`src/rtl/memory_unit.sv`:
```
// Core-side memory access unit: one word-aligned bus transaction per held request, with lane steering and load extension.
// Optional misalignment trap enabled by defining MEMORY_UNIT__MISALIGN_TRAP_EN.
module memory_unit #(
  parameter int ADDR_WIDTH = 32,
  parameter int DATA_WIDTH = 32
) (
  input  logic                  clk,
  input  logic                  rst,
  input  logic                  mem_read,
  input  logic                  mem_write,
  input  logic [ADDR_WIDTH-1:0] mem_addr,
  input  logic                  mem_sized,
  input  logic [2:0]            mem_f3,
  input  logic [DATA_WIDTH-1:0] mem_wdata,
  output logic [DATA_WIDTH-1:0] mem_rdata,
  output logic                  mem_complete,
  output logic                  mem_misaligned,
  output logic                  bus_req,
  output logic                  bus_we,
  output logic [ADDR_WIDTH-1:0] bus_addr,
  output logic [3:0]            bus_be,
  output logic [DATA_WIDTH-1:0] bus_wdata,
  input  logic                  bus_ack,
  input  logic [DATA_WIDTH-1:0] bus_rdata
);

  typedef enum logic [1:0] {IDLE, REQ, DONE} state_t;

  state_t                state_q, state_d;
  logic [ADDR_WIDTH-1:0] busAddr_q, busAddr_d;
  logic                  busWe_q, busWe_d;
  logic [3:0]            busBe_q, busBe_d;
  logic [DATA_WIDTH-1:0] busWdata_q, busWdata_d;
  logic [DATA_WIDTH-1:0] rdata_q, rdata_d;
  logic [1:0]            off_q, off_d;
  logic                  isByte_q, isByte_d;
  logic                  isHalf_q, isHalf_d;
  logic                  isUnsigned_q, isUnsigned_d;

  logic                  reqIsByte, reqIsHalf;
  logic [1:0]            reqOff;
  logic [3:0]            reqBe;
  logic [DATA_WIDTH-1:0] reqWdata;
  logic [DATA_WIDTH-1:0] shiftedRdata;
  logic [DATA_WIDTH-1:0] loadData;

  // Request decode; undefined f3 codes and unsized fetches fall through to a full word.
  always_comb begin
    reqIsByte = mem_sized && (mem_f3[1:0] == 2'b00);
    reqIsHalf = mem_sized && (mem_f3[1:0] == 2'b01);
    if (reqIsByte) begin
      reqOff   = mem_addr[1:0];
      reqBe    = 4'b0001 << mem_addr[1:0];
      reqWdata = {4{mem_wdata[7:0]}};
    end else if (reqIsHalf) begin
      reqOff   = {mem_addr[1], 1'b0};
      reqBe    = 4'b0011 << {mem_addr[1], 1'b0};
      reqWdata = {2{mem_wdata[15:0]}};
    end else begin
      reqOff   = 2'b00;
      reqBe    = 4'b1111;
      reqWdata = mem_wdata;
    end
  end

  always_comb begin
    shiftedRdata = bus_rdata >> {off_q, 3'b000};
    if (isByte_q) begin
      loadData = {{(DATA_WIDTH-8){~isUnsigned_q & shiftedRdata[7]}}, shiftedRdata[7:0]};
    end else if (isHalf_q) begin
      loadData = {{(DATA_WIDTH-16){~isUnsigned_q & shiftedRdata[15]}}, shiftedRdata[15:0]};
    end else begin
      loadData = shiftedRdata;
    end
  end

`ifdef MEMORY_UNIT__MISALIGN_TRAP_EN
  logic misaligned_q, misaligned_d;
  logic reqMisaligned;

  always_comb begin
    reqMisaligned = (reqIsHalf && mem_addr[0]) ||
                    (!reqIsByte && !reqIsHalf && (mem_addr[1:0] != 2'b00));
  end
`endif

  // Next-state logic; bus fields are latched once in IDLE so they stay stable while waiting for ack.
  always_comb begin
    state_d      = state_q;
    busAddr_d    = busAddr_q;
    busWe_d      = busWe_q;
    busBe_d      = busBe_q;
    busWdata_d   = busWdata_q;
    rdata_d      = rdata_q;
    off_d        = off_q;
    isByte_d     = isByte_q;
    isHalf_d     = isHalf_q;
    isUnsigned_d = isUnsigned_q;
`ifdef MEMORY_UNIT__MISALIGN_TRAP_EN
    misaligned_d = misaligned_q;
`endif
    case (state_q)
      IDLE: begin
        if (mem_read || mem_write) begin
`ifdef MEMORY_UNIT__MISALIGN_TRAP_EN
          if (reqMisaligned) begin
            state_d      = DONE;
            misaligned_d = 1'b1;
          end else begin
`endif
            state_d      = REQ;
            busAddr_d    = {mem_addr[ADDR_WIDTH-1:2], 2'b00};
            busWe_d      = mem_write;
            busBe_d      = mem_write ? reqBe : 4'b1111;
            busWdata_d   = reqWdata;
            off_d        = reqOff;
            isByte_d     = reqIsByte;
            isHalf_d     = reqIsHalf;
            isUnsigned_d = mem_f3[2];
`ifdef MEMORY_UNIT__MISALIGN_TRAP_EN
          end
`endif
        end
      end
      REQ: begin
        if (bus_ack) begin
          state_d = DONE;
          if (!busWe_q) begin
            rdata_d = loadData;
          end
        end
      end
      DONE: begin
        state_d = IDLE;
`ifdef MEMORY_UNIT__MISALIGN_TRAP_EN
        misaligned_d = 1'b0;
`endif
      end
      default: state_d = IDLE;
    endcase
  end

  always_ff @(posedge clk or posedge rst) begin
    if (rst) begin
      state_q      <= IDLE;
      busAddr_q    <= '0;
      busWe_q      <= 1'b0;
      busBe_q      <= 4'b0000;
      busWdata_q   <= '0;
      rdata_q      <= '0;
      off_q        <= 2'b00;
      isByte_q     <= 1'b0;
      isHalf_q     <= 1'b0;
      isUnsigned_q <= 1'b0;
    end else begin
      state_q      <= state_d;
      busAddr_q    <= busAddr_d;
      busWe_q      <= busWe_d;
      busBe_q      <= busBe_d;
      busWdata_q   <= busWdata_d;
      rdata_q      <= rdata_d;
      off_q        <= off_d;
      isByte_q     <= isByte_d;
      isHalf_q     <= isHalf_d;
      isUnsigned_q <= isUnsigned_d;
    end
  end

`ifdef MEMORY_UNIT__MISALIGN_TRAP_EN
  always_ff @(posedge clk or posedge rst) begin
    if (rst) begin
      misaligned_q <= 1'b0;
    end else begin
      misaligned_q <= misaligned_d;
    end
  end

  assign mem_misaligned = misaligned_q;
`else
  assign mem_misaligned = 1'b0;
`endif

  assign bus_req      = (state_q == REQ);
  assign mem_complete = (state_q == DONE);
  assign bus_we       = busWe_q;
  assign bus_addr     = busAddr_q;
  assign bus_be       = busBe_q;
  assign bus_wdata    = busWdata_q;
  assign mem_rdata    = rdata_q;

endmodule

```
`config.mk`:
```
export PLATFORM = ihp-sg13g2
export DESIGN_NAME = memory_unit
export DESIGN_NICKNAME = d
export VERILOG_FILES = /design/src/rtl/memory_unit.sv
export SDC_FILE = /design/constraint.sdc
export NUM_CORES = 1
export LEC_CHECK = 0
export CORE_ASPECT_RATIO = 1.5
export CORE_MARGIN = 20
export CORE_UTILIZATION = 50
export CTS_BUF_LIST = sg13g2_buf_8
export DETAILED_ROUTE_END_ITERATION = 10
export DONT_BUFFER_PORTS = 1
export GPL_TIMING_DRIVEN = 1
export PLACE_DENSITY = 0.68
export SETUP_SLACK_MARGIN = 0.15
export SLEW_MARGIN = 25
export SYNTH_ARGS = -nofsm -noshare
export SYNTH_HDL_FRONTEND = slang
export SYNTH_SLANG_ARGS = --single-unit
```
`constraint.sdc`:
```
create_clock -name clk -period 2.3 [get_ports clk]
set_input_delay 0.115 -clock clk [delete_from_list [all_inputs] [get_ports clk]]
set_output_delay 0.115 -clock clk [all_outputs]
set_load 0.03 [all_outputs]
```
==> results.cfg, run 1 <==
[run_status]
status = finished, violations left
failed_checks = max-fanout violations

[floorplan]
ios = 209
row_count = 44
dieArea_sq_um = 32700
coreArea_sq_um = 19000
die_y_microns = 212
tap-cell-count = 0
initial_core_util = 0.517
die_x_microns = 154

[critical_path]
ff2ff_path_depth = 6
startpoint_type = flop
required_ps = 2410
r2r_start = state_q[0]$_DFFE_PP0P_
cp_max_fo = 8
ff2ff_setup_slack_ps = 900
path_class = flop to flop
end_kind = flop
rr_endpoint = bus_addr[6]$_DFFE_PP0P_
arrival_ps = 1510

[detailed_routing]
drt_drc_violations_left = 0
wl_mm = 22.4
viasPerCell = 6.86
routedWlPerCell_microns = 40.4
num_vias = 3793
drtIter0Drc = 241
dr.pass1.iters = 4
ant_nets = 0

[cells_and_area]
area_growth_pct = 9.30
final_layout_size_suffix_gt1_frac = 0.0633
final_nets = 654
final_cells = 553
n_antenna_cell = 0

[yosys]
syn-cell-area_sq_um = 9820
synth-compound-area-share = 0.108
synth_ff_type = dfrbpq_1
syn_inst = 473
synth_xor_area_frac = 0
synth-seq-cells = 106
ys_top_cells_by_area = dfrbpq_1, mux2_1, o21ai_1
synth_top_area_cell = dfrbpq_1
yosysMostFrequentCell = mux2_1
syn_area_per_cell_sq_um = 20.8
yosysTopAreaCellShare = 0.529
synth_cell_type_count = 27
ys_top_cells_by_count = mux2_1, dfrbpq_1, o21ai_1
synthSimpleGateAreaFrac = 0.0638
synth_comb_area_leader = multiplexers
ys_warn_count = 1
yosysSeqAreaShare = 0.529
muxShareOfSynthArea = 0.226

[min_path]
hold_class = primary input to flop
worstHoldEndpoint = bus_wdata[5]$_DFFE_PP0P_
min_path_cells = 1
hp-start = mem_wdata[5]

[grt]
overflow = 0
grt_pass1_wl_mm = 32.0
grt_max_degree = 20
grt_usage = 0.0914
antenna_found_initial = 0
grt_pass1_vias = 3819

[timing]
min_period_ps = 1400
setup_slack_ps = 897
final-hold-violation-count = 0
tightest_slew_ps = 423
setup_viol = 0
final-max-slew-violation-count = 0
grt_setup_unrepaired = no
finClkSkew_ps = 4.08
finalCritPeriodShare = 0.610
fanout_violations = 1
setup_tns_ps = 0
slew-limit-headroom = 0.831
whs_ps = 17.5
fmax_mhz = 713

[placed_design]
place.gp.congestion = 0.612
dp_cells = 495
dp_hpwl_mm = 18.3
numPortBuffers = 0
post-place-ws_ps = 811

[clock_tree]
clockBufferDepth = 2
cts.clk_slew.worst_paths_ps = 30
cts.sinks = 106
cts_tree = done
htreeDepth = 4
clock_latency_ps = 230
numCtsBuffers = 17
cts_root_buffer = buf_8
postCtsSetupRepairBufs = 0

[flow_run]
drv_cap = 0

[power_and_ir_drop]
ir_worst_vdd_v = 0.00661
p_per_area_nw_per_um2 = 694
leakagePower_nw = 589
## through the flow
stage          total power, mW  instance area (sq um)   util
2_1_floorplan             6.07                   9830      -
3_3_place_gp              6.41                   9720  0.512
3_5_place_dp              6.47                   9720  0.512
4_1_cts                   7.48                  10500  0.553
5_1_grt                   7.77                  10700  0.565
6_report                  7.44                  10700  0.565
## area by class of cell
| type | count | area (sq um) |
|---|---|---|
| Fill cell | 987 | 8270 |
| Sequential cell | 106 | 5190 |
| Multi-Input combinational cell | 299 | 3900 |
| Timing Repair Buffer | 94 | 1020 |
| Clock buffer | 17 | 401 |
| Inverter | 28 | 152 |
| Clock inverter | 6 | 32.7 |
| Tie cell | 3 | 21.8 |
## cell usage in the layout, fill, tap and decap left out
cell type | netlist | routed
a21o_1 | 2 | 2
tielo | 1 | 3
mux4_1 | 1 | 1
dfrbpq_1 | 106 | 106
a21oi_1 | 23 | 23
nand2b_1 | 3 | 3
dlygate4sd3_1 | 0 | 35
mux2_1 | 120 | 120
nor2b_1 | 15 | 15
a22oi_1 | 28 | 28
and3_1 | 1 | 1
or2_1 | 7 | 7
nor2_1 | 18 | 18
and2_2 | 1 | 1
nand2_1 | 11 | 11
nor2_2 | 3 | 3
o21ai_1 | 45 | 45
nor3_2 | 1 | 1
and2_1 | 7 | 7
nand3_1 | 3 | 3
a21oi_2 | 8 | 8
nand3b_1 | 2 | 2
inv_1 | 28 | 34
buf_2 | 11 | 4
buf_1 | 10 | 54
buf_8 | 7 | 18
## metal layers
layer	share of wire	global-route usage	wire [microns]
Metal5	0	0	0
Metal4	0.042	0.00404	932
Metal3	0.44	0.136	9800
Metal2	0.52	0.237	11600
## logic make-up (layout without fill, tap and decap cells)
logic type	count (synthesis)	after routing
muxes	121	121
AOI/OAI and AO/OA	106	106
and+or+nand+nor	72	72
DFF	106	106
other	1	3
buffers and inverters	67	145
## how the worst max path moves through the flow
stage | start | endpoint | slack, ps | cells after the start
finish | state_q[0]$_DFFE_PP0P_ | bus_addr[6]$_DFFE_PP0P_ | 900 | 6
global route | state_q[0]$_DFFE_PP0P_ | bus_addr[6]$_DFFE_PP0P_ | 800 | 6
CTS | state_q[0]$_DFFE_PP0P_ | bus_addr[31]$_DFFE_PP0P_ | 900 | 6
detailed placement | mem_sized | bus_wdata[23]$_DFFE_PP0P_ | 810 | 6
global placement | mem_sized | bus_wdata[22]$_DFFE_PP0P_ | 870 | 6
floorplan | rst | bus_addr[10]$_DFFE_PP0P_ | 160 | 1
## repair_timing
| action | in CTS | in global routing |
|---|---|---|
| hold endpoints to repair | 23 | 13 |
| hold buffers | 22 | 13 |
| gates resized for setup | 0 | 0 |
## power by group
group	internal [mW]	total, mW	switching (mW)
sequential	3.63	4.85	1.22
combinational	0.906	1.62	0.714
clock	0.547	0.977	0.429
## critical path, cell delays in order, from the launching register on
cell	delay, ps
dfrbpq_1	200
nor2_2	110
nor2b_1	330
buf_8	180
buf_2	120
buf_2	150
mux2_1	180
## state kept, by name (all words and copies together) (netlist names)
register      flops
isHalf_q          1
bus_addr         30
mem_rdata        32
off_q             2
bus_we            1
isUnsigned_q      1
isByte_q          1
state_q           2
bus_wdata        32
bus_be            4
Note: power is estimated with default switching activity, not from simulation.
==> inputs of run 2 (changes only) <==
==> constraint.sdc (replaced) <==
create_clock -name clk -period 1.5 [get_ports clk]
set_input_delay 0.075 -clock clk [delete_from_list [all_inputs] [get_ports clk]]
set_output_delay 0.075 -clock clk [all_outputs]
set_load 0.03 [all_outputs]
==> results.cfg, run 2 (synthesis results as in run 1) <==
[clock_tree]
cts_tree = done
clockBufferDepth = 2
cts.sinks = 106
cts.clk_slew.worst_paths_ps = 30
htreeDepth = 4
clock_latency_ps = 230
ctsResizeCount = 0
numCtsBuffers = 17
cts_root_buffer = buf_8

[floorplan]
coreArea_sq_um = 19000
die_x_microns = 154
row_count = 44
initial_core_util = 0.517
dieArea_sq_um = 32700
die_y_microns = 212
ios = 209
tap-cell-count = 0

[cells_and_area]
area_growth_pct = 11.5
fillers = 958
n_antenna_cell = 0
final_layout_size_suffix_gt1_frac = 0.0727
layout_common_cells = mux2_1, dfrbpq_1, buf_1
final_nets = 665
final_common_cell = mux2_1

[power_and_ir_drop]
p_total_mw = 11.4
leakagePower_nw = 584
ir_worst_vdd_v = 0.00683
p_per_area_nw_per_um2 = 1050

[timing]
finalCritPeriodShare = 0.816
tightest_slew_ps = 366
fmax_mhz = 817
fanout_violations = 1
final-hold-violation-count = 0
slew-limit-headroom = 0.854
min_period_ps = 1220
finClkSkew_ps = 3.59
grt_setup_unrepaired = no
setup_viol = 0
final-max-slew-violation-count = 0
setup_tns_ps = 0

[critical_path]
cpPeakStageDelay_ps = 200
critPathMostFrequentCell = buf_2
arrival_ps = 1340
ff2ff_path_depth = 6
startpoint_type = flop
rr_endpoint = bus_addr[19]$_DFFE_PP0P_
cp_max_fo = 8
cpLargestDelayFamily = buffers and inverters
r2r_start = state_q[0]$_DFFE_PP0P_
critical_path_buf_inv_count = 3
ff2ff_setup_slack_ps = 280
path_class = flop to flop
required_ps = 1610
cp_slowest_cell = dfrbpq_1
end_kind = flop
path_cells = nor2_2, nor2b_1, buf_8, buf_2, buf_2, mux2_1

[flow_run]
drv_cap = 0

[run_status]
failed_checks = max-fanout violations
status = finished, violations left

[grt]
overflow = 0
grt_pass1_wl_mm = 32.4
grt_max_degree = 20
grt_pass1_vias = 3874
antenna_found_initial = 0
grt_usage = 0.0926

[detailed_routing]
wl_mm = 22.4
viasPerCell = 6.89
dr.pass1.iters = 4
drt_drc_violations_left = 0
drtIter0Drc = 260
num_vias = 3887
ant_nets = 0
routedWlPerCell_microns = 39.6

[min_path]
worstHoldEndpoint = bus_be[2]$_DFFE_PP0P_
hp-start = mem_addr[0]
min_path_cells = 2
hold_class = primary input to flop

[placed_design]
place.gp.congestion = 0.605
dp_hpwl_mm = 17.9
numPortBuffers = 0
-- run 2: through the flow --
stage	instance area (sq um)	hold WS [ps]	setup WS (ps)	util	instances
after floorplan	9830	174	289	-	475
after global placement	9790	186	314	0.515	497
after detailed placement	9790	191	281	0.515	497
after CTS	10900	3.93	274	0.576	564
after global routing	10900	3.44	160	0.576	564
final	10900	11.7	276	0.576	564
-- run 2: cell type report --
cell class	count	area, sq um	share of cell area
Clock buffer	17	401	0.0366
Clock inverter	6	32.7	0.00298
Inverter	28	154	0.0141
Multi-Input combinational cell	299	3900	0.357
Sequential cell	106	5190	0.474
Tie cell	3	21.8	0.00199
Timing Repair Buffer	105	1240	0.113
-- run 2: repair_timing --
action	4_1_cts	5_1_grt
setup buffers	0	0
endpoints found under the hold margin	48	0
hold buffers	44	0
-- run 2: worst reg2reg max path: cells and delay by family, from the launching register on --
| family | cells | stage delay [ps] |
|---|---|---|
| buffers and inverters | 3 | 420 |
| and+or+nand+nor | 2 | 290 |
| DFF | 1 | 200 |
| muxes | 1 | 190 |
-- run 2: how the worst max path moves through the flow --
stage,from,to,cells after the start
5_1_grt,state_q[0]$_DFFE_PP0P_,mem_rdata[21]$_DFFE_PP0P_,6
3_5_place_dp,state_q[0]$_DFFE_PP0P_,bus_addr[19]$_DFFE_PP0P_,6
6_report,state_q[0]$_DFFE_PP0P_,bus_addr[19]$_DFFE_PP0P_,6
4_1_cts,state_q[0]$_DFFE_PP0P_,bus_addr[19]$_DFFE_PP0P_,6
3_3_place_gp,state_q[0]$_DFFE_PP0P_,bus_addr[27]$_DFFE_PP0P_,6
2_1_floorplan,rst,bus_addr[10]$_DFFE_PP0P_,1
-- run 2: power by group --
group,total [mW],switching [mW],internal (mW)
combinational,2.51,1.08,1.42
sequential,7.42,1.86,5.57
clock,1.51,0.670,0.838
total,11.4,3.61,7.83
-- run 2: per-layer routing --
metal   GRT usage  wire (microns)  vias to the layer above  part of all wire
Metal1          -               -                     1916                 -
Metal2      0.243           11600                     1844              0.52
Metal3      0.139            9790                      127              0.44
Metal4          0             990                        0             0.044
Metal5          0               0                        -                 0
==> inputs of run 3 (changes only) <==
==> constraint.sdc (replaced) <==
create_clock -name clk -period 1.2 [get_ports clk]
set_input_delay 0.06 -clock clk [delete_from_list [all_inputs] [get_ports clk]]
set_output_delay 0.06 -clock clk [all_outputs]
set_load 0.03 [all_outputs]
==> results.cfg, run 3 (synthesis results as in run 1) <==
[run_status]
status = finished, violations left
failed_checks = max-fanout violations

[detailed_routing]
drt-metal2-wl_mm = 12.7
wl_mm = 23.6
dr.pass1.iters = 4
dr_wl_metal4_mm = 1.03
num_vias = 4103
dr_wl_metal3_mm = 9.87
ant_nets = 0
viasPerCell = 6.74
drtIter0Drc = 255
drt_drc_violations_left = 0
routedWlPerCell_microns = 38.7

[critical_path]
r2r_start = off_q[1]$_DFFE_PP0P_
setup.worst_path.start = off_q[1]$_DFFE_PP0P_
arrival_ps = 1160
path_class = flop to flop
startpoint_type = flop
required_ps = 1290
cp_max_fo = 7
end_kind = flop

[timing]
setup_slack_ps = 127
final-hold-violation-count = 0
min_period_ps = 1070
finalCritPeriodShare = 0.894
whs_ps = 23.7
slew-limit-headroom = 0.883
finClkSkew_ps = 2.49
final-max-slew-violation-count = 0
setup_viol = 0
fanout_violations = 1
fmax_mhz = 932
tightest_slew_ps = 294
setup_tns_ps = 0
grt_setup_unrepaired = yes

[grt]
grt_max_degree = 20
overflow = 0
antenna_found_initial = 0
grt_pass1_wl_mm = 33.7
grt_pass1_vias = 4079
grt_usage = 0.0960

[clock_tree]
clockBufferDepth = 2
cts.sinks = 106
cts.clk_slew.worst_paths_ps = 30
htreeDepth = 4
numCtsBuffers = 17
cts_tree = done
cts_root_buffer = buf_8
clock_latency_ps = 230

[flow_run]
drv_cap = 0

[placed_design]
numPortBuffers = 0
post-place-ws_ps = 8.39
place.gp.congestion = 0.619
dp_hpwl_mm = 18.8

[cells_and_area]
area_growth_pct = 17.7
n_antenna_cell = 0
final_nets = 710
final_common_cell = mux2_1
layout_common_cells = mux2_1, dfrbpq_1, buf_1
final_layout_size_suffix_gt1_frac = 0.113

[power_and_ir_drop]
leakagePower_nw = 561
p_per_area_nw_per_um2 = 1280
ir_worst_vdd_v = 0.0126

[min_path]
hp-start = bus_rdata[28]
hold_class = primary input to flop

[floorplan]
coreArea_sq_um = 19000
ios = 209
row_count = 44
die_x_microns = 154
die_y_microns = 212
tap-cell-count = 0
initial_core_util = 0.517
dieArea_sq_um = 32700
-- run 3: repair_timing --
action / 4_1_cts / 5_1_grt
hold buffers: 52 / 0
hold endpoints to repair: 55 / 0
setup buffers: 15 / 5
pin swaps: 5 / 1
setup endpoints to repair: 72 / 64
gates resized for setup: 15 / 15
-- run 3: worst paths after layout --
kind | end | slack [ps] | cells after the start
min reg2reg | isUnsigned_q$_DFFE_PP0P_ | 340 | 1
max in group asynchronous | bus_wdata[2]$_DFFE_PP0P_ | 320 | 4
max reg2reg | mem_rdata[17]$_DFFE_PP0P_ | 130 | 6
max | mem_rdata[17]$_DFFE_PP0P_ | 130 | 6
min in group asynchronous | bus_wdata[24]$_DFFE_PP0P_ | 410 | 2
min | mem_rdata[28]$_DFFE_PP0P_ | 20 | 2
-- run 3: layout make-up --
type	count	area, sq um
fillers	910	7440
flip-flops and latches	106	5200
multi-input cells	299	3910
repair buffers	150	1830
clock buffers	17	401
inverters	28	158
clock inverters	6	32.7
tie cells	3	21.8
-- run 3: per-stage QoR --
| stage | util | std cells | cell area (sq um) | power, mW |
|---|---|---|---|---|
| after floorplan | - | 475 | 9840 | 11.6 |
| after global placement | 0.523 | 514 | 9940 | 12.4 |
| after CTS | 0.601 | 604 | 11400 | 14.7 |
| after detailed placement | 0.523 | 514 | 9940 | 12.5 |
| after global routing | 0.608 | 609 | 11600 | 15.4 |
| final | 0.608 | 609 | 11600 | 14.8 |
-- run 3: critical path: stages (launching register included) --
cell,delay [ps]
dfrbpq_2,210
mux4_1,220
nand3b_1,130
buf_2,130
buf_8,80
mux2_1,110
o21ai_1,50
-- run 3: power by group --
part | internal (mW) | switching, mW | total, mW
logic | 2.11 | 1.49 | 3.60
clock network | 1.05 | 0.840 | 1.89
registers | 6.97 | 2.33 | 9.29
total | 10.1 | 4.65 | 14.8
-- run 3: per-layer routing --
layer,up-vias,share of wire,global-route usage
Metal5,-,0,0
Metal4,0,0.044,0.00529
Metal3,156,0.42,0.138
Metal2,1939,0.54,0.255
Metal1,2008,-,-
